Note: the PDK is modified. The flow below ran on ASAP7 with modified .lib files, in which the cells' delays, pin capacitances and power were randomly rescaled. The results are therefore not those of the original ASAP7. The other PDK files (.lef, .gds, wire RC) are unchanged.

--- config.mk ---
export PLATFORM = asap7
export DESIGN_NAME = spram_req_ctrl_flat
export DESIGN_NICKNAME = d
export VERILOG_FILES = /design/src/rtl/spram_req_ctrl_if.sv /design/src/rtl/spram_req_ctrl.sv /design/src/flat_wrapper.sv
export SDC_FILE = /design/constraint.sdc
export NUM_CORES = 1
export LEC_CHECK = 0
export BUFFER_PORTS_ARGS = -buffer_cell BUFx2_ASAP7_75t_R
export CORE_UTILIZATION = 59
export CORNER = WC
export DETAILED_ROUTE_END_ITERATION = 8
export GPL_ROUTABILITY_DRIVEN = 0
export HOLD_SLACK_MARGIN = 3.0
export PLACE_DENSITY = 0.89
export SKIP_CTS_REPAIR_TIMING = 1
export SYNTH_ARGS = -nofsm -noshare
export SYNTH_HDL_FRONTEND = slang
export SYNTH_SLANG_ARGS = --single-unit
export WC_NLDM_LIB_FILES = /design/modified/asap7sc7p5t_AO_RVT_SS_nldm_211120.lib /design/modified/asap7sc7p5t_INVBUF_RVT_SS_nldm_220122.lib /design/modified/asap7sc7p5t_OA_RVT_SS_nldm_211120.lib /design/modified/asap7sc7p5t_SIMPLE_RVT_SS_nldm_211120.lib /design/modified/asap7sc7p5t_SEQ_RVT_SS_nldm_220123.lib
--- constraint.sdc ---
# times in ps, capacitances in fF
create_clock -name clk -period 684 [get_ports clk]
set_input_delay 34.2 -clock clk [delete_from_list [all_inputs] [get_ports clk]]
set_output_delay 34.2 -clock clk [all_outputs]
set_load 10 [all_outputs]
--- src/rtl/spram_req_ctrl_if.sv ---
// Request/response handshake bundle between a requester and spram_req_ctrl.
// master = requester side, slave = controller side.
interface spram_req_ctrl_if #(
   parameter int DATA_WIDTH = 8,
   parameter int ADDR_WIDTH = 8
);
   logic                  req_valid;
   logic                  req_ready;
   logic                  req_wr;
   logic [ADDR_WIDTH-1:0] req_addr;
   logic [DATA_WIDTH-1:0] req_wdata;
   logic                  rsp_valid;
   logic                  rsp_ready;
   logic [DATA_WIDTH-1:0] rsp_rdata;

   modport master (
      output req_valid, req_wr, req_addr, req_wdata, rsp_ready,
      input  req_ready, rsp_valid, rsp_rdata
   );

   modport slave (
      input  req_valid, req_wr, req_addr, req_wdata, rsp_ready,
      output req_ready, rsp_valid, rsp_rdata
   );
endinterface

--- src/rtl/spram_req_ctrl.sv ---
// Requester front-end for a 2-cycle-latency single-port RAM: forwards requests,
// tracks in-flight reads and returns read data in order through a 4-entry buffer.
module spram_req_ctrl #(
   parameter int DATA_WIDTH   = 8,
   parameter int RAM_DEPTH    = 256,
   parameter int LB_RAM_DEPTH = $clog2(RAM_DEPTH)
) (
   input  logic                    clk,
   input  logic                    rst_n,
   spram_req_ctrl_if.slave         bus,
   output logic [DATA_WIDTH-1:0]   ram_din,
   output logic [LB_RAM_DEPTH-1:0] ram_addr,
   output logic                    ram_wr_en,
   input  logic [DATA_WIDTH-1:0]   ram_dout
);
   localparam int RSP_DEPTH = 4;

   logic                  accept;
   logic                  rd_accept;
   logic                  push;
   logic                  pop;
   logic [1:0]            rd_pipe;
   logic [2:0]            pending;
   logic [2:0]            count;
   logic [1:0]            wr_ptr;
   logic [1:0]            rd_ptr;
   logic [DATA_WIDTH-1:0] rsp_buf [RSP_DEPTH];

   // pending counts reads in flight plus buffered entries, so a granted read
   // always has a buffer slot waiting for it when its data returns.
   assign bus.req_ready = rst_n & (pending < 3'(RSP_DEPTH));
   assign accept        = bus.req_valid & bus.req_ready;
   assign rd_accept     = accept & ~bus.req_wr;

   assign ram_addr  = bus.req_addr;
   assign ram_din   = bus.req_wdata;
   assign ram_wr_en = accept & bus.req_wr;

   assign push          = rd_pipe[1];
   assign pop           = bus.rsp_valid & bus.rsp_ready;
   assign bus.rsp_valid = (count != 3'd0);
   assign bus.rsp_rdata = rsp_buf[rd_ptr];

   always_ff @(posedge clk) begin
      if (!rst_n) begin
         rd_pipe <= '0;
         pending <= '0;
         count   <= '0;
         wr_ptr  <= '0;
         rd_ptr  <= '0;
         // NOTE: the buffer is only four words, so it is reset to give rsp_rdata a defined zero after reset.
         for (int i = 0; i < RSP_DEPTH; i++) rsp_buf[i] <= '0;
      end else begin
         rd_pipe <= {rd_pipe[0], rd_accept};

         if (push) begin
            rsp_buf[wr_ptr] <= ram_dout;
            wr_ptr          <= wr_ptr + 2'd1;
         end
         if (pop) rd_ptr <= rd_ptr + 2'd1;

         case ({push, pop})
            2'b10:   count <= count + 3'd1;
            2'b01:   count <= count - 3'd1;
            default: count <= count;
         endcase

         case ({rd_accept, pop})
            2'b10:   pending <= pending + 3'd1;
            2'b01:   pending <= pending - 3'd1;
            default: pending <= pending;
         endcase
      end
   end

   // A full buffer can only take a push when the same cycle pops the head.
   assert property (@(posedge clk) disable iff (!rst_n)
      !(push && (count == 3'(RSP_DEPTH)) && !pop));

endmodule

--- src/flat_wrapper.sv ---
// flat-port wrapper written by rule: the top's interface ports become plain ports
module spram_req_ctrl_flat 
#(
   parameter int DATA_WIDTH   = 8,
   parameter int RAM_DEPTH    = 256,
   parameter int LB_RAM_DEPTH = $clog2(RAM_DEPTH)
)
  (clk, rst_n, ram_din, ram_addr, ram_wr_en, ram_dout, bus_req_valid, bus_req_wr, bus_req_addr, bus_req_wdata, bus_rsp_ready, bus_req_ready, bus_rsp_valid, bus_rsp_rdata);
  spram_req_ctrl_if #(.DATA_WIDTH(DATA_WIDTH), .ADDR_WIDTH(8)) bus_i ();
  input  logic clk;
  input  logic rst_n;
  output logic [DATA_WIDTH-1:0] ram_din;
  output logic [LB_RAM_DEPTH-1:0] ram_addr;
  output logic ram_wr_en;
  input  logic [DATA_WIDTH-1:0] ram_dout;
  input wire logic [$bits(bus_i.req_valid)-1:0] bus_req_valid;
  input wire logic [$bits(bus_i.req_wr)-1:0] bus_req_wr;
  input wire logic [$bits(bus_i.req_addr)-1:0] bus_req_addr;
  input wire logic [$bits(bus_i.req_wdata)-1:0] bus_req_wdata;
  input wire logic [$bits(bus_i.rsp_ready)-1:0] bus_rsp_ready;
  output wire logic [$bits(bus_i.req_ready)-1:0] bus_req_ready;
  output wire logic [$bits(bus_i.rsp_valid)-1:0] bus_rsp_valid;
  output wire logic [$bits(bus_i.rsp_rdata)-1:0] bus_rsp_rdata;
  assign bus_i.req_valid = bus_req_valid;
  assign bus_i.req_wr = bus_req_wr;
  assign bus_i.req_addr = bus_req_addr;
  assign bus_i.req_wdata = bus_req_wdata;
  assign bus_i.rsp_ready = bus_rsp_ready;
  assign bus_req_ready = bus_i.req_ready;
  assign bus_rsp_valid = bus_i.rsp_valid;
  assign bus_rsp_rdata = bus_i.rsp_rdata;
  spram_req_ctrl #(.DATA_WIDTH(DATA_WIDTH), .RAM_DEPTH(RAM_DEPTH), .LB_RAM_DEPTH(LB_RAM_DEPTH)) u_core (.clk(clk), .rst_n(rst_n), .bus(bus_i), .ram_din(ram_din), .ram_addr(ram_addr), .ram_wr_en(ram_wr_en), .ram_dout(ram_dout));
endmodule
--- asap7_excerpts/config.mk ---
# Excerpt of asap7/config.mk
# A value set with ?= is a default, which the design's own settings replace.
export DONT_USE_CELLS          = *x1p*_ASAP7* *xp*_ASAP7*
export DONT_USE_CELLS          += SDF* ICG*
export IO_PLACER_H             ?= M4
export IO_PLACER_V             ?= M5
export MIN_ROUTING_LAYER       ?= M2
export MIN_CLK_ROUTING_LAYER   ?= M4
export MAX_ROUTING_LAYER       ?= M7
--- asap7_excerpts/tech.lef ---
# Excerpt of asap7/lef/asap7_tech_1x_201209.lef
LAYER M1
  TYPE ROUTING ;
  DIRECTION VERTICAL ;
  PITCH 0.036 ;
  WIDTH 0.018 ;
END M1
LAYER M2
  TYPE ROUTING ;
  DIRECTION HORIZONTAL ;
  WIDTH 0.018 ;
  PITCH 0.045 0.036 ;
END M2
LAYER M3
  TYPE ROUTING ;
  DIRECTION VERTICAL ;
  PITCH 0.036 ;
  WIDTH 0.018 ;
END M3
LAYER M4
  TYPE ROUTING ;
  DIRECTION HORIZONTAL ;
  PITCH 0.048 ;
  WIDTH 0.024 ;
END M4
LAYER M5
  TYPE ROUTING ;
  DIRECTION VERTICAL ;
  PITCH 0.048 ;
  WIDTH 0.024 ;
END M5
LAYER M6
  TYPE ROUTING ;
  DIRECTION HORIZONTAL ;
  PITCH 0.064 ;
  WIDTH 0.032 ;
END M6
LAYER M7
  TYPE ROUTING ;
  DIRECTION VERTICAL ;
  PITCH 0.064 ;
  WIDTH 0.032 ;
  TYPE ROUTING ;
  DIRECTION VERTICAL ;
END M7
# Excerpt of asap7/lef/asap7sc7p5t_28_R_1x_220121a.lef
SITE asap7sc7p5t
  CLASS CORE ;
  SIZE 0.054 BY 0.270 ;
END asap7sc7p5t
--- asap7_excerpts/setRC.tcl ---
# Excerpt of asap7/setRC.tcl
# kohm/um and fF/um, for estimates until the routed wires are extracted.
set_layer_rc -layer M2 -resistance 4.62311E-02 -capacitance 1.84542E-01
set_layer_rc -layer M3 -resistance 3.63251E-02 -capacitance 1.53955E-01
set_layer_rc -layer M4 -resistance 2.03083E-02 -capacitance 1.89434E-01
set_layer_rc -layer M5 -resistance 1.93005E-02 -capacitance 1.71593E-01
set_layer_rc -layer M6 -resistance 1.18619E-02 -capacitance 1.76146E-01
set_layer_rc -layer M7 -resistance 1.25311E-02 -capacitance 1.47030E-01
set_wire_rc -signal -resistance 3.23151E-02 -capacitance 1.73323E-01
set_wire_rc -clock -resistance 5.13971E-02 -capacitance 1.44549E-01
--- asap7_excerpts/modified/cells.lib ---
/* modified .lib: these are not the original PDK's values */
/* An excerpt, not the whole library; the values are the modified ones that the flow read. It holds,
   for a selection of cell families, the type with the most instances after synthesis of the first
   run. It also covers part of the worst setup path after synthesis of the first run. Delay tables
   are given for some arcs of that path, cut to the rows and columns near its slews and loads. Where
   several tables fit an arc's edges, the slowest sets its delay; tables that set no delay on this
   path are left out. The other tables are samples, cut to their first index points. All files have
   the units and conditions of the first. Everything else is left out. */
/* /design/modified/asap7sc7p5t_AO_RVT_SS_nldm_211120.lib (modified) */
library (asap7sc7p5t_AO_RVT_SS_nldm_211120) {
  delay_model : table_lookup;
  capacitive_load_unit (1,ff);
  leakage_power_unit : "1pW";
  time_unit : "1ps";
  voltage_unit : "1V";
  nom_voltage : 0.63;
  lu_table_template (delay_template_7x7_x1) {
    variable_1 : input_net_transition;
    variable_2 : total_output_net_capacitance;
  }
  power_lut_template (power_template_7x7_x1) {
    variable_1 : input_transition_time;
    variable_2 : total_output_net_capacitance;
  }
  cell (AO21x1_ASAP7_75t_R) {
    area : 0.08748;
    leakage_power () {
      value : 1228.59;
    }
    pin (Y) {
      direction : output;
      function : "(A1 * A2) + (B)";
      timing () {
        related_pin : "B";
        timing_sense : positive_unate;
        timing_type : combinational;
        when : "(!A1 * A2)";
        cell_fall (delay_template_7x7_x1) {
          index_1 ("10, 20, 40");
          index_2 ("5.76, 11.52");
          values ( \
            "91.7903, 135.027", \
            "95.4207, 138.675", \
            "102.734, 145.99" \
          );
        }
      }
      internal_power () {
        related_pin : "B";
        when : "(!A1 * !A2)";
        rise_power (power_template_7x7_x1) {
          index_1 ("5, 10");
          index_2 ("0.72, 1.44, 2.88");
          values ( \
            "0.101558, 0.104889, 0.107436", \
            "0.0986161, 0.102077, 0.104863" \
          );
        }
      }
    }
    pin (A1) {
      direction : input;
      capacitance : 0.442475;
    }
    pin (A2) {
      direction : input;
      capacitance : 0.454297;
    }
    pin (B) {
      direction : input;
      capacitance : 0.455061;
    }
  }
}
/* /design/modified/asap7sc7p5t_INVBUF_RVT_SS_nldm_220122.lib (modified) */
library (asap7sc7p5t_INVBUF_RVT_SS_nldm_211120) {
  lu_table_template (delay_template_7x7_x1) {
    variable_1 : input_net_transition;
    variable_2 : total_output_net_capacitance;
  }
  cell (BUFx2_ASAP7_75t_R) {
    area : 0.0729;
    leakage_power () {
      value : 848.655;
    }
    pin (Y) {
      direction : output;
      function : "A";
      timing () {
        related_pin : "A";
        timing_sense : positive_unate;
        timing_type : combinational;
        cell_rise (delay_template_7x7_x1) {
          index_1 ("40, 80");
          index_2 ("5.76, 11.52");
          values ( \
            "67.1767, 91.3648", \
            "80.7843, 105.143" \
          );
        }
      }
    }
    pin (A) {
      direction : input;
      capacitance : 0.4052;
    }
  }
  cell (INVx1_ASAP7_75t_R) {
    area : 0.04374;
    leakage_power () {
      value : 572.798;
    }
    pin (Y) {
      direction : output;
      function : "!A";
      timing () {
        related_pin : "A";
        timing_sense : negative_unate;
        timing_type : combinational;
        cell_rise (delay_template_7x7_x1) {
          index_1 ("5, 10");
          index_2 ("0.72, 1.44");
          values ( \
            "14.2085, 20.9113", \
            "16.7389, 23.4879" \
          );
        }
      }
    }
    pin (A) {
      direction : input;
      capacitance : 0.503526;
    }
  }
}
/* /design/modified/asap7sc7p5t_OA_RVT_SS_nldm_211120.lib (modified) */
library (asap7sc7p5t_OA_RVT_SS_nldm_211120) {
  lu_table_template (delay_template_7x7_x1) {
    variable_1 : input_net_transition;
    variable_2 : total_output_net_capacitance;
  }
  cell (OA211x2_ASAP7_75t_R) {
    area : 0.11664;
    leakage_power () {
      value : 1503.96;
    }
    pin (Y) {
      direction : output;
      function : "(A1 * B * C) + (A2 * B * C)";
      timing () {
        related_pin : "B";
        timing_sense : positive_unate;
        timing_type : combinational;
        when : "(A1 * A2 * C)";
        cell_fall (delay_template_7x7_x1) {
          index_1 ("20, 40, 80");
          index_2 ("1.44, 2.88");
          values ( \
            "75.9944, 84.2083", \
            "85.2666, 93.475", \
            "105.332, 113.324" \
          );
        }
      }
    }
    pin (A1) {
      direction : input;
      capacitance : 0.321288;
    }
    pin (A2) {
      direction : input;
      capacitance : 0.341796;
    }
    pin (B) {
      direction : input;
      capacitance : 0.259109;
    }
    pin (C) {
      direction : input;
      capacitance : 0.266361;
    }
  }
}
/* /design/modified/asap7sc7p5t_SIMPLE_RVT_SS_nldm_211120.lib (modified) */
library (asap7sc7p5t_SIMPLE_RVT_SS_nldm_211120) {
  lu_table_template (delay_template_7x7_x1) {
    variable_1 : input_net_transition;
    variable_2 : total_output_net_capacitance;
  }
  power_lut_template (power_template_7x7_x1) {
    variable_1 : input_transition_time;
    variable_2 : total_output_net_capacitance;
  }
  cell (AND3x1_ASAP7_75t_R) {
    area : 0.08748;
    leakage_power () {
      value : 814.212;
    }
    pin (Y) {
      direction : output;
      function : "(A * B * C)";
      timing () {
        related_pin : "A";
        timing_sense : positive_unate;
        timing_type : combinational;
        cell_rise (delay_template_7x7_x1) {
          index_1 ("5, 10");
          index_2 ("0.72, 1.44");
          values ( \
            "39.8065, 47.0479", \
            "41.3091, 48.5078" \
          );
        }
      }
      internal_power () {
        related_pin : "C";
        rise_power (power_template_7x7_x1) {
          index_1 ("5, 10, 20");
          index_2 ("0.72, 1.44, 2.88");
          values ( \
            "0.080771, 0.0837725, 0.0868587", \
            "0.0788434, 0.0817782, 0.0848613", \
            "0.0761583, 0.0789073, 0.0819242" \
          );
        }
      }
    }
    pin (A) {
      direction : input;
      capacitance : 0.466368;
    }
    pin (B) {
      direction : input;
      capacitance : 0.434463;
    }
    pin (C) {
      direction : input;
      capacitance : 0.433792;
    }
  }
  cell (NAND2x1_ASAP7_75t_R) {
    area : 0.08748;
    leakage_power () {
      value : 622.139;
    }
    pin (Y) {
      direction : output;
      function : "(!A) + (!B)";
      timing () {
        related_pin : "B";
        timing_sense : negative_unate;
        timing_type : combinational;
        cell_fall (delay_template_7x7_x1) {
          index_1 ("40, 80, 160");
          index_2 ("0.72, 1.44, 2.88");
          values ( \
            "16.9173, 21.754, 29.3681", \
            "21.6554, 28.2901, 38.8188", \
            "27.238, 36.5105, 50.9704" \
          );
        }
      }
    }
    pin (A) {
      direction : input;
      capacitance : 0.721421;
    }
    pin (B) {
      direction : input;
      capacitance : 0.721066;
    }
  }
  cell (NOR2x1_ASAP7_75t_R) {
    area : 0.08748;
    leakage_power () {
      value : 1122.6;
    }
    pin (Y) {
      direction : output;
      function : "(!A * !B)";
      timing () {
        related_pin : "A";
        timing_sense : negative_unate;
        timing_type : combinational;
        cell_rise (delay_template_7x7_x1) {
          index_1 ("5, 10");
          index_2 ("0.72, 1.44, 2.88");
          values ( \
            "19.9409, 26.5906, 39.7447", \
            "22.2748, 28.9738, 42.182" \
          );
        }
      }
    }
    pin (A) {
      direction : input;
      capacitance : 0.78037;
    }
    pin (B) {
      direction : input;
      capacitance : 0.793193;
    }
  }
  cell (OR3x1_ASAP7_75t_R) {
    area : 0.08748;
    leakage_power () {
      value : 973.409;
    }
    pin (Y) {
      direction : output;
      function : "(A) + (B) + (C)";
      timing () {
        related_pin : "A";
        timing_sense : positive_unate;
        timing_type : combinational;
        cell_rise (delay_template_7x7_x1) {
          index_1 ("5, 10, 20");
          index_2 ("0.72, 1.44");
          values ( \
            "25.7961, 32.3311", \
            "28.1346, 34.7018", \
            "32.7984, 39.3307" \
          );
        }
      }
    }
    pin (A) {
      direction : input;
      capacitance : 0.444835;
    }
    pin (B) {
      direction : input;
      capacitance : 0.413831;
    }
    pin (C) {
      direction : input;
      capacitance : 0.414253;
    }
  }
  cell (XNOR2x2_ASAP7_75t_R) {
    area : 0.16038;
    leakage_power () {
      value : 2099.17;
    }
    pin (Y) {
      direction : output;
      function : "(A * B) + (!A * !B)";
      timing () {
        related_pin : "A";
        timing_sense : positive_unate;
        timing_type : combinational;
        when : "B";
        cell_rise (delay_template_7x7_x1) {
          index_1 ("5, 10");
          index_2 ("1.44, 2.88, 5.76");
          values ( \
            "30.6146, 36.2645, 46.0266", \
            "31.8851, 37.5371, 47.3001" \
          );
        }
      }
    }
    pin (A) {
      direction : input;
      capacitance : 0.595446;
    }
    pin (B) {
      direction : input;
      capacitance : 0.566802;
    }
  }
}
/* /design/modified/asap7sc7p5t_SEQ_RVT_SS_nldm_220123.lib (modified) */
library (asap7sc7p5t_SEQ_RVT_SS_nldm_220123) {
  lu_table_template (delay_template_7x7) {
    variable_1 : input_net_transition;
    variable_2 : total_output_net_capacitance;
  }
  power_lut_template (passive_power_template_7x1) {
    variable_1 : input_transition_time;
  }
  cell (DFFHQNx1_ASAP7_75t_R) {
    area : 0.2916;
    leakage_power () {
      value : 1542.64;
    }
    pin (QN) {
      direction : output;
      function : "IQN";
      timing () {
        related_pin : "CLK";
        timing_sense : non_unate;
        timing_type : rising_edge;
        cell_rise (delay_template_7x7) {
          index_1 ("5, 10");
          index_2 ("1.44, 2.88, 5.76");
          values ( \
            "76.5347, 89.0468, 110.158", \
            "78.3365, 90.8545, 111.962" \
          );
        }
      }
    }
    pin (CLK) {
      direction : input;
      capacitance : 0.348378;
      internal_power () {
        when : "(!D * !QN)";
        fall_power (passive_power_template_7x1) {
          index_1 ("5, 10");
          values ( \
            "0.550588, 0.548023" \
          );
        }
      }
    }
    pin (D) {
      direction : input;
      capacitance : 0.409286;
    }
    ff (IQN,IQNN) {
      clocked_on : "CLK";
      next_state : "!D";
    }
  }
}
The following results are with the modified .lib, not the original.
======== Cells and area after synthesis of the first run, for the excerpt's cell types ========
instances and area
  library cell      number  area of all instances (sq um)
  DFFHQNx1          46      13.414
  AO21x1            41      3.587
  INVx1             40      1.750
  AND3x1            30      2.624
  BUFx2             24      1.750
  NOR2x1            13      1.137
  NAND2x1           12      1.050
  OA211x2           9       1.050
  XNOR2x2           4       0.642
  OR3x1             4       0.350
  other types (19)  46      5.876
  total             269     33.228

======== Slew, load and delay along the worst setup path after synthesis of the first run ========
No wires, ideal clock.
launch
  path type ............................... flip-flop to output port
  clock arrival at the launching flip-flop .. 0.0 ps
arcs
  library cell  timing arc  edge in and out  slew at the input (ps)  load (fF)  cell delay (ps)  arrival at the output (ps)
  DFFHQNx1      CLK->QN     rise->rise       0.0                     2.66       85.3             85.3
  BUFx2         A->Y        rise->rise       55.8                    7.50       79.9             165.2
  NAND2x1       B->Y        rise->fall       76.7                    0.26       17.1             182.3
  OA211x2       B->Y        fall->fall       20.1                    0.46       70.4             252.7
  AO21x1        B->Y        fall->fall       25.7                    10.00      129.4            382.0
end of the path
  data arrival time ....................... 382.0 ps
  required time ........................... 649.8 ps
  slack ................................... 267.8 ps

The following results are with the modified .lib, not the original.
==> key figures, run 1 <==
Critical path
  • Slowest CP cell: DFFHQNx1
  • Worst r2r src: u_core.rd_pipe[1]
  • RR Endpoint: u_core.rsp_buf[0][7]
  • CP max FO: 9
  • CP arrival: around 560 ps
  • Delay of the slowest cell on the worst path: 133 ps
  • R2r setup slk: ~260 ps
  • Crit. End Element: primary output
  • WP data required: 650 ps
  • Crit start category: register
  • Critical path class: reg -> out
  • Worst path cell trace: INVx1 -> OA211x2 -> AO21x1 -> BUFx2
  • Cell depth of the worst flop-to-flop path: 4

Global routing
  • Largest net degree at the start of global routing: 35
  • Vias in the first global route: 2053
  • Total grt overflow: 0
  • Gr usage total: 7.663%
  • First-pass GRT wire length: around 880 um

Routing
  • Vias/cell: 6.530
  • Via count: about 2200
  • Pre-Repair DR Iteration Count: 3
  • Routed WL: roughly 540 um
  • Initial DRC Count: 47
  • DR WL M3: 277 um
  • Post-route ant nets: 0
  • WL M2: 201 um
  • DR WL/cell: 1.604 um
  • DR DRC count: 0
  • M4 wire len: 50 um

Worst hold path
  • Hold depth: 3
  • Hold path endpoint: u_core.rsp_buf[1][0]
  • Worst Hold Class: in -> reg
  • Startpoint of the worst hold path: ram_dout[0]

Finish
  • Ant. Diodes: 0
  • Final Cell Area: 35.90 um2
  • Synthesis-to-layout area growth: 8.029%
  • Final core occ: between 60% and 70%
  • Final nets: 314
  • Share of cells above drive strength 1: a little over a quarter

Power and ir drop
  • Logic pwr share: a little over a quarter
  • Final Power: between 0.15 and 0.2 mW
  • Switching share of total power: between 20% and 30%
  • Pint: 0.1255 mW
  • Seq pwr share: 55.2%
  • Max VDD drop: between 1.5 and 2 mV
  • Psw: roughly 0.041 mW
  • Pwr Density: roughly 4600 nW/um2
  • Total leakage power: 280.3 nW
  • Clock power frac: a little under a fifth

Floorplan
  • DIE AREA: 90.33 um2
  • Row count: 27
  • Initial Utilization: 61.17%
  • Core footprint: 54.33 um2
  • Die height: around 9.5 um
  • Die Width: 9.504 um
  • IO Count: 56

Timing
  • Fmax: about 1700 MHz
  • Setup TNS: 0 ps
  • Setup violators final: 0
  • Hold WS: 20.47 ps
  • Final slew viol count: 0
  • Worst Skew: 8.499 ps
  • Final Hold Vio Count: 0
  • Slew headroom: 30.09%
  • Period utilisation layout: 87.49%
  • Worst-Margin Slew: approximately 220 ps
  • Unrepaired setup endpoints after global routing: no
  • Minimum clock period: 598.4 ps

Yosys
  • Cell count after synthesis: 269
  • Syn_area_per_cell: 0.1235 um2
  • Post-synthesis cell type count: 29
  • Mapped Nets: 298
  • Register area share after synthesis: 40.37%
  • Yosys reg bits: 46
  • Mapped Area: 33.23 um2
  • Synth warn: 1

CTS
  • H-tree levels: 2
  • Clock sinks: 46
  • Worst skew pair latency: 98 ps
  • TritonCTS Buffers: 5
  • Root Buffer: BUFx2
  • Reg clk slew, reported paths: 67 ps
  • Clock tree buffer depth: 2
  • CTS tree: built

Status
  • Status: complete, no violations

Placement
  • PortBufs: 23
  • DP HPWL: 373.7 um
  • Post-Place Cell Area: 34.55 um2

Run
  • Max-Cap Viols: 0
power groups by stage:
stage | Clock, mW | Sequential (mW) | Combinational [mW]
2_1_floorplan | 0 | 0.0936 | 0.0450
3_3_place_gp | 0 | 0.0954 | 0.0425
6_report | 0.0304 | 0.0921 | 0.0442
3_5_place_dp | 0 | 0.0956 | 0.0430
4_1_cts | 0.0306 | 0.0921 | 0.0432
5_1_grt | 0.0323 | 0.0926 | 0.0459
cells by family after synthesis:
logic type | count (synthesis) | share of synthesized area, %
xor gates and xnor gates | 6 | 2.896
DFF | 46 | 40.37
buffers and inverters | 67 | 11.54
AOI/OAI and AO/OA | 69 | 21.46
and+or+nand+nor | 81 | 23.74
Yosys cell counts:
cell,instances,area share [%]
AND2x2,10,2.6
AND4x1,2,0.61
BUFx4f,1,0.35
OR4x1,2,0.61
AO32x1,2,0.70
OR3x1,4,1.1
AND3x1,30,7.9
XNOR2x2,4,1.9
NOR2x1,13,3.4
XOR2x2,2,0.97
OR2x2,2,0.53
AND3x2,1,0.31
OA211x2,9,3.2
INVx3,1,0.22
BUFx2,24,5.3
AND2x4,2,0.88
AO21x2,1,0.31
NAND3x2,2,1.8
NAND2x1,12,3.2
AO21x1,41,11
DFFHQNx1,46,40
OAI21x1,2,0.70
BUFx6f,1,0.44
AOI21x1,2,0.70
AOI221x1,2,1.2
INVx1,40,5.3
OA21x2,1,0.31
AO22x1,9,3.6
AND5x2,1,0.88
stage by stage:
| step | std cells | setup slack, ps |
|---|---|---|
| 2_1_floorplan | 269 | 267.8 |
| 3_3_place_gp | 321 | 216.5 |
| 3_5_place_dp | 321 | 209.4 |
| 4_1_cts | 327 | 88.90 |
| 5_1_grt | 338 | 65.96 |
| 6_report | 338 | 85.56 |
per-layer routing:
layer / global-route usage [%] / part of all wire [%] / up-vias
M1: - / - / 910
M5: 2.303 / 2.0 / 4
M2: 15.64 / 37 / 1147
M6: 0.1472 / 0 / 0
M7: 0 / 0 / -
M4: 3.215 / 9.2 / 43
M3: 16.00 / 51 / 103
layout by cell type, fill, tap and decap left out, drive strengths merged, types with 9 or more instances in the layout:
cell type / n
INV: 41
AND3: 31
NAND2: 12
OA211: 9
AO22: 9
AND2: 12
BUF: 41
NOR2: 13
DFFHQN: 46
AO21: 42
cell type report:
type | count | area (um2)
Sequential cell | 46 | 13.41
Tap cell | 54 | 1.575
Inverter | 41 | 1.823
Clock buffer | 6 | 0.5395
Timing Repair Buffer | 35 | 2.566
Multi-Input combinational cell | 156 | 15.98
Fill cell | 295 | 18.43
flip-flops by register name (all words and copies together) (netlist names), named ones only:
signal,count
u_core.pending,3
u_core.count,3
u_core.rd_ptr,2
u_core.rd_pipe,2
u_core.wr_ptr,2
u_core.rsp_buf,32
worst max-delay path, delay by kind of cell (launching register included):
| family | cells | cell delay [ps] |
|---|---|---|
| buffers and inverters | 2 | 161 |
| AOI/OAI and AO/OA | 2 | 169 |
| DFF | 1 | 133 |
how the worst max path moves through the flow:
stage	startpoint	endpoint	cells past startpoint
global placement	register	bus_rsp_rdata[7]	4
floorplan	register	bus_rsp_rdata[0]	4
detailed placement	register	bus_rsp_rdata[7]	4
CTS	register	bus_rsp_rdata[7]	4
global route	register	bus_rsp_rdata[7]	4
finish	register	bus_rsp_rdata[7]	4
(Power assumes the default switching activity.)
==> run 2: changes to the inputs <==
Settings changed: RECOVER_POWER set to 25.
The following results are with the modified .lib, not the original.
==> run 2 against run 1 <==
- sequential power hardly changed
- global-route usage stayed put
- power about the same
- utilization down 0.054 points
- worst setup slack did not move
- register-to-register slack hardly changed
- largest cell class unchanged
==> key figures, run 2 (synthesized netlist as in run 1, its figures left out) <==
Status
  • Status: complete, no violations

Floorplan
  • DIE AREA: 90.33 um2
  • Die Width: 9.504 um
  • Core footprint: ~54 um2
  • IO Count: 56
  • Row count: 27
  • Die height: ~9.5 um
  • Initial Utilization: between 60 and 70%

Power and ir drop
  • Psw: 0.04089 mW
  • Clock power frac: 18.3%
  • Pint: 0.1255 mW
  • Seq pwr share: 55.3%
  • Logic pwr share: 26.5%
  • Total leakage power: 279.7 nW
  • Switching share of total power: approximately a quarter
  • Max VDD drop: 1.602 mV
  • Pwr Density: between 4000 and 5000 nW/um2

Routing
  • Via count: 2207
  • DR WL/cell: 1.604 um
  • Vias/cell: ~6.5
  • Post-route ant nets: 0
  • Routed WL: 542 um
  • DR DRC count: 0
  • Initial DRC Count: 47
  • Pre-Repair DR Iteration Count: 3

Run
  • Max-Cap Viols: 0

Finish
  • Multi-input logic area: 15.98 um2
  • Final nets: 314
  • Synthesis-to-layout area growth: 7.941%
  • Filler cells: between 200 and 300
  • Biggest regs: u_core.rsp_buf x32, u_core.count x3, u_core.pending x3
  • Register area: 13.41 um2
  • Most common cell after layout, fill and taps aside: DFFHQNx1
  • Largest register by flop count: u_core.rsp_buf
  • Ant. Diodes: 0
  • Max FFs per register: 32
  • Finished Layout Cells: about 340
  • Share of cells above drive strength 1: 26.76%
  • Highest-count cells in the layout ignoring fill and taps: DFFHQNx1 (46), INVx1 (41), AO21x1 (41)

Critical path
  • Critical path class: reg -> out
  • Crit. End Element: primary output
  • Crit start category: register
  • CP max FO: 9
  • Worst path cell trace: INVx1 -> OA211x2 -> AO21x1 -> BUFx2
  • Cell depth of the worst flop-to-flop path: 4
  • CP arrival: 564 ps
  • Delay of the slowest cell on the worst path: ~130 ps
  • WP data required: 650 ps
  • Slowest CP cell: DFFHQNx1

Placement
  • Placed insts: between 300 and 400
  • PortBufs: 23
  • DP HPWL: 373.7 um

Timing
  • Worst Skew: 8.499 ps
  • Unrepaired setup endpoints after global routing: no
  • Worst-Margin Slew: about 210 ps
  • Minimum clock period: 598.4 ps
  • Period utilisation layout: 87.49%
  • Setup violators final: 0
  • Fmax: 1671 MHz
  • Final Hold Vio Count: 0
  • Final slew viol count: 0
  • Slew headroom: 32.95%
  • Setup TNS: 0 ps

CTS
  • Root Buffer: BUFx2
  • CTS tree: built
  • H-tree levels: 2
  • Reg clk slew, reported paths: 67 ps
  • TritonCTS Buffers: 5
  • Worst skew pair latency: ~98 ps
  • Clock tree buffer depth: 2
  • Clock sinks: 46

Global routing
  • First-pass GRT wire length: 876 um
  • Largest net degree at the start of global routing: 35
  • Gr usage total: 7.663%
  • Total grt overflow: 0
  • Vias in the first global route: 2053

Worst hold path
  • Hold depth: 3
  • Worst Hold Class: in -> reg
-- run 2: cell count changes in the layout (fill, tap and decap cells not counted) --
cell | previous run | this run
INVx3 | 1 | 0
INVx1 | 40 | 41
-- run 2: per-stage QoR --
stage          cell area (um2)  hold slack (ps)  setup WS [ps]  utilization [%]  power, mW
2_1_floorplan            33.23            33.46          267.8                -     0.1386
4_1_cts                  35.09           -32.63          88.90            64.60     0.1659
5_1_grt                  35.87            14.39          65.96            66.02     0.1708
3_3_place_gp             34.55            68.61          216.5            63.61     0.1379
6_report                 35.87            20.47          85.56            66.02     0.1666
3_5_place_dp             34.55            68.61          209.4            63.61     0.1386
-- run 2: metal layers --
metal / track usage, % / routed length, um / up-vias
M7: 0 / 0 / -
M6: 0.1472 / 0 / 0
M5: 2.303 / 11 / 4
M4: 3.215 / 50 / 43
M3: 16.00 / 277 / 103
M2: 15.64 / 201 / 1147
M1: - / - / 910
-- run 2: worst paths after layout --
| check | startpoint | to | slack (ps) |
|---|---|---|---|
| setup / recovery | register | bus_rsp_rdata[7] | 86 |
| setup reg to reg | u_core.rd_pipe[1] | u_core.rsp_buf[0][7] | 257 |
| hold reg to reg | u_core.rd_pipe[0] | u_core.rd_pipe[1] | 80 |
| hold / removal | ram_dout[0] | u_core.rsp_buf[1][0] | 20 |
-- run 2: critical path, delay by kind of cell, from the launching register on --
family	cells	cell delay (ps)
compound gates	2	169
flops	1	133
buf+inv	2	161
-- run 2: final cells by class --
| cell class | instances | area share, % |
|---|---|---|
| multi-input cells | 156 | 44.55 |
| flip-flops and latches | 46 | 37.40 |
| repair buffers | 35 | 7.154 |
| inverters | 41 | 5.000 |
| well taps | 54 | 4.390 |
| clock buffers | 6 | 1.504 |
-- run 2: power groups by stage --
stage          Combinational (mW)  Sequential, mW  Clock [mW]
2_1_floorplan              0.0450          0.0936           0
3_3_place_gp               0.0425          0.0954           0
3_5_place_dp               0.0430          0.0956           0
4_1_cts                    0.0432          0.0921      0.0306
5_1_grt                    0.0458          0.0926      0.0323
6_report                   0.0441          0.0921      0.0304
==> run 3: changes to the inputs <==
Settings changed: ABC_AREA set to 1, CORE_UTILIZATION 59 to 60, PLACE_DENSITY 0.89 to 0.9.
The following results are with the modified .lib, not the original.
==> run 3 against run 2 <==
- first-iteration DRC count is 64% lower
- utilization shrank 1.7 points
- wire length down 0.74%
- combinational power rose by 140%
- synthesized area increased by 5.5%
- sequential share of layout area fell by 1.2 points
- power up 49%
- global-route usage down 0.12 points
==> key figures, run 3 <==
Status
  • Status: complete, no violations

Routing
  • Routed WL: approximately 540 um
  • Via count: 2122
  • M4 wire len: 57 um
  • DR DRC count: 0
  • Post-route ant nets: 0
  • DR WL/cell: between 1.5 and 2 um
  • DR WL M3: 268 um
  • Vias/cell: roughly 6.4
  • Initial DRC Count: 17
  • WL M2: 181 um
  • Pre-Repair DR Iteration Count: 4

CTS
  • Worst skew pair latency: 107 ps
  • Reg clk slew, reported paths: roughly 85 ps
  • Clock tree buffer depth: 2
  • H-tree levels: 2
  • CTS tree: built
  • Root Buffer: BUFx2
  • TritonCTS Buffers: 5
  • Clock sinks: 46

Critical path
  • Crit start category: register
  • WP data required: roughly 650 ps
  • Worst path top cell family by delay: buffers and inverters
  • Crit path buffers/inverters: 2
  • Worst r2r src: u_core.rd_pipe[1]
  • Worst setup path end: bus_rsp_rdata[2]
  • CP max FO: 24
  • R2r setup slk: 208 ps
  • CP arrival: approximately 580 ps
  • Cell depth of the worst flop-to-flop path: 5
  • Worst path cell trace: INVx3 -> AO21x1 -> AO21x1 -> NAND2x1 -> BUFx2
  • CP dominant cell by count: AO21x1
  • Delay of the slowest cell on the worst path: approximately 140 ps
  • Critical path class: reg -> out
  • RR Endpoint: u_core.rsp_buf[2][2]
  • Levels on crit path: 5
  • Crit. End Element: primary output
  • Slowest CP cell: DFFHQNx1

Floorplan
  • Core footprint: 57.56 um2
  • Row count: 28
  • DIE AREA: 92.99 um2
  • IO Count: 56
  • Initial Utilization: 60.89%
  • Die Width: 9.643 um
  • Die height: 9.643 um

Timing
  • Worst Skew: 9.689 ps
  • Period utilisation layout: 89.19%
  • Unrepaired setup endpoints after global routing: no
  • Fmax: between 1500 and 2000 MHz
  • Slew headroom: a little over a third
  • Final slew viol count: 0
  • Setup violators final: 0
  • Worst-Margin Slew: 205.7 ps
  • Final Hold Vio Count: 0
  • Minimum clock period: 610.0 ps
  • Setup TNS: 0 ps

Global routing
  • Gr usage total: 7.540%
  • Largest net degree at the start of global routing: 25
  • Vias in the first global route: 1982
  • First-pass GRT wire length: 884 um
  • Total grt overflow: 0

Placement
  • DP HPWL: 397.1 um
  • PortBufs: 23

Yosys
  • Most numerous cell in the Yosys netlist: DFFHQNx1
  • Leading area contributor after synthesis: DFFHQNx1
  • Syn_area_per_cell: 0.1353 um2
  • Mapped Nets: about 290
  • Asr flop ratio synth: 0%
  • Top-area cell type share of the netlist area: 38.27%
  • Synth warn: 1
  • Top_reg_cell synth: DFFHQNx1
  • Post-synthesis cell type count: 28
  • Yosys reg bits: 46
  • Cell count after synthesis: 259
  • Register area share after synthesis: 38.27%
  • Mapped Area: 35.05 um2
  • Synth top area cells: DFFHQNx1 (38%), OAI22x1 (10%), AO21x1 (7.2%)
  • List of most frequent post-synthesis cells: DFFHQNx1 (46), INVx1 (30), AO21x1 (29), NAND2x1 (25), OAI22x1 (24)

Finish
  • Share of cells above drive strength 1: 25.18%
  • Ant. Diodes: 0
  • Final nets: 302
  • Most common cell after layout, fill and taps aside: DFFHQNx1
  • Largest register by flop count: u_core.rsp_buf
  • Highest-count cells in the layout ignoring fill and taps: DFFHQNx1 (46), BUFx2 (41), INVx1 (31)
  • Max FFs per register: 32
  • Filler cells: between 200 and 300
  • Biggest regs: u_core.rsp_buf x32, u_core.count x3, u_core.pending x3
  • Register area: 13.41 um2
  • Final core occ: between 60% and 70%
  • Multi-input logic area: 16.66 um2
  • Synthesis-to-layout area growth: 5.700%

Power and ir drop
  • Total leakage power: 261.3 nW
  • Pwr Density: 6710 nW/um2
  • Max VDD drop: 1.746 mV

Run
  • Max-Cap Viols: 0

Worst hold path
  • Worst Hold Class: in -> reg
-- run 3: cell types whose count changed after synthesis, sizes merged, moves of 9 or more --
cell and delta:
OAI22 +24, OAI21 +13, NAND2 +20, AO21 -11, AO22 -9, NAND3 +10, OA211 -9, AND3 -29
AND2 -10
-- run 3: kinds of logic after synthesis --
logic type / share of synthesized area, %
compound gates: 23.46
simple gates: 22.84
buf+inv: 14.02
xor+xnor: 1.414
flops: 38.27
-- run 3: layout make-up --
| cell class | instances | area share (%) |
|---|---|---|
| well taps | 56 | 4.408 |
| clock buffers | 6 | 1.850 |
| repair buffers | 36 | 7.084 |
| multi-input cells | 146 | 44.98 |
| clock inverters | 2 | 0.5116 |
| inverters | 38 | 4.959 |
| flip-flops and latches | 46 | 36.21 |
-- run 3: report_power, final --
group          total (mW)  internal [mW]  switching [mW]  leakage (nW)
registers          0.0987         0.0902         0.00846          57.6
logic               0.107         0.0453          0.0615           196
clock network      0.0429         0.0244          0.0185          7.88
total               0.249          0.160          0.0884           261
-- run 3: routing by layer --
metal | track usage, % | up-vias | part of all wire [%]
M7 | 0 | - | 0
M6 | 0.07342 | 0 | 0
M5 | 2.886 | 2 | 5.9
M4 | 2.676 | 47 | 11
M3 | 15.33 | 106 | 50
M2 | 15.80 | 1107 | 34
M1 | - | 860 | -
-- run 3: tightest hold or removal path, stage by stage --
cell     delay, ps
BUFx2           29
BUFx2           35
INVx1           34
OAI22x1         25
-- run 3: worst min path at each step --
stage	start	end	cells past startpoint
4_1_cts	bus_req_wr	u_core.rd_pipe[0]	2
5_1_grt	ram_dout[0]	u_core.rsp_buf[1][0]	4
6_report	ram_dout[0]	u_core.rsp_buf[1][0]	4
2_1_floorplan	bus_req_wr	u_core.rd_pipe[0]	1
3_5_place_dp	bus_req_addr[1]	ram_addr[1]	0
3_3_place_gp	bus_req_addr[1]	ram_addr[1]	0
-- run 3: metrics by stage --
stage / hold slack [ps] / area [um2] / power [mW] / setup WS [ps] / instances
after floorplan: 38.20 / 35.05 / 0.2022 / 285.5 / 259
after global placement: 68.61 / 35.34 / 0.2061 / 213.5 / 309
after detailed placement: 68.61 / 35.34 / 0.2080 / 205.0 / 309
after CTS: -47.84 / 36.22 / 0.2479 / 73.39 / 317
after global routing: 9.282 / 37.05 / 0.2555 / 48.40 / 330
final: 10.46 / 37.05 / 0.2486 / 73.96 / 330
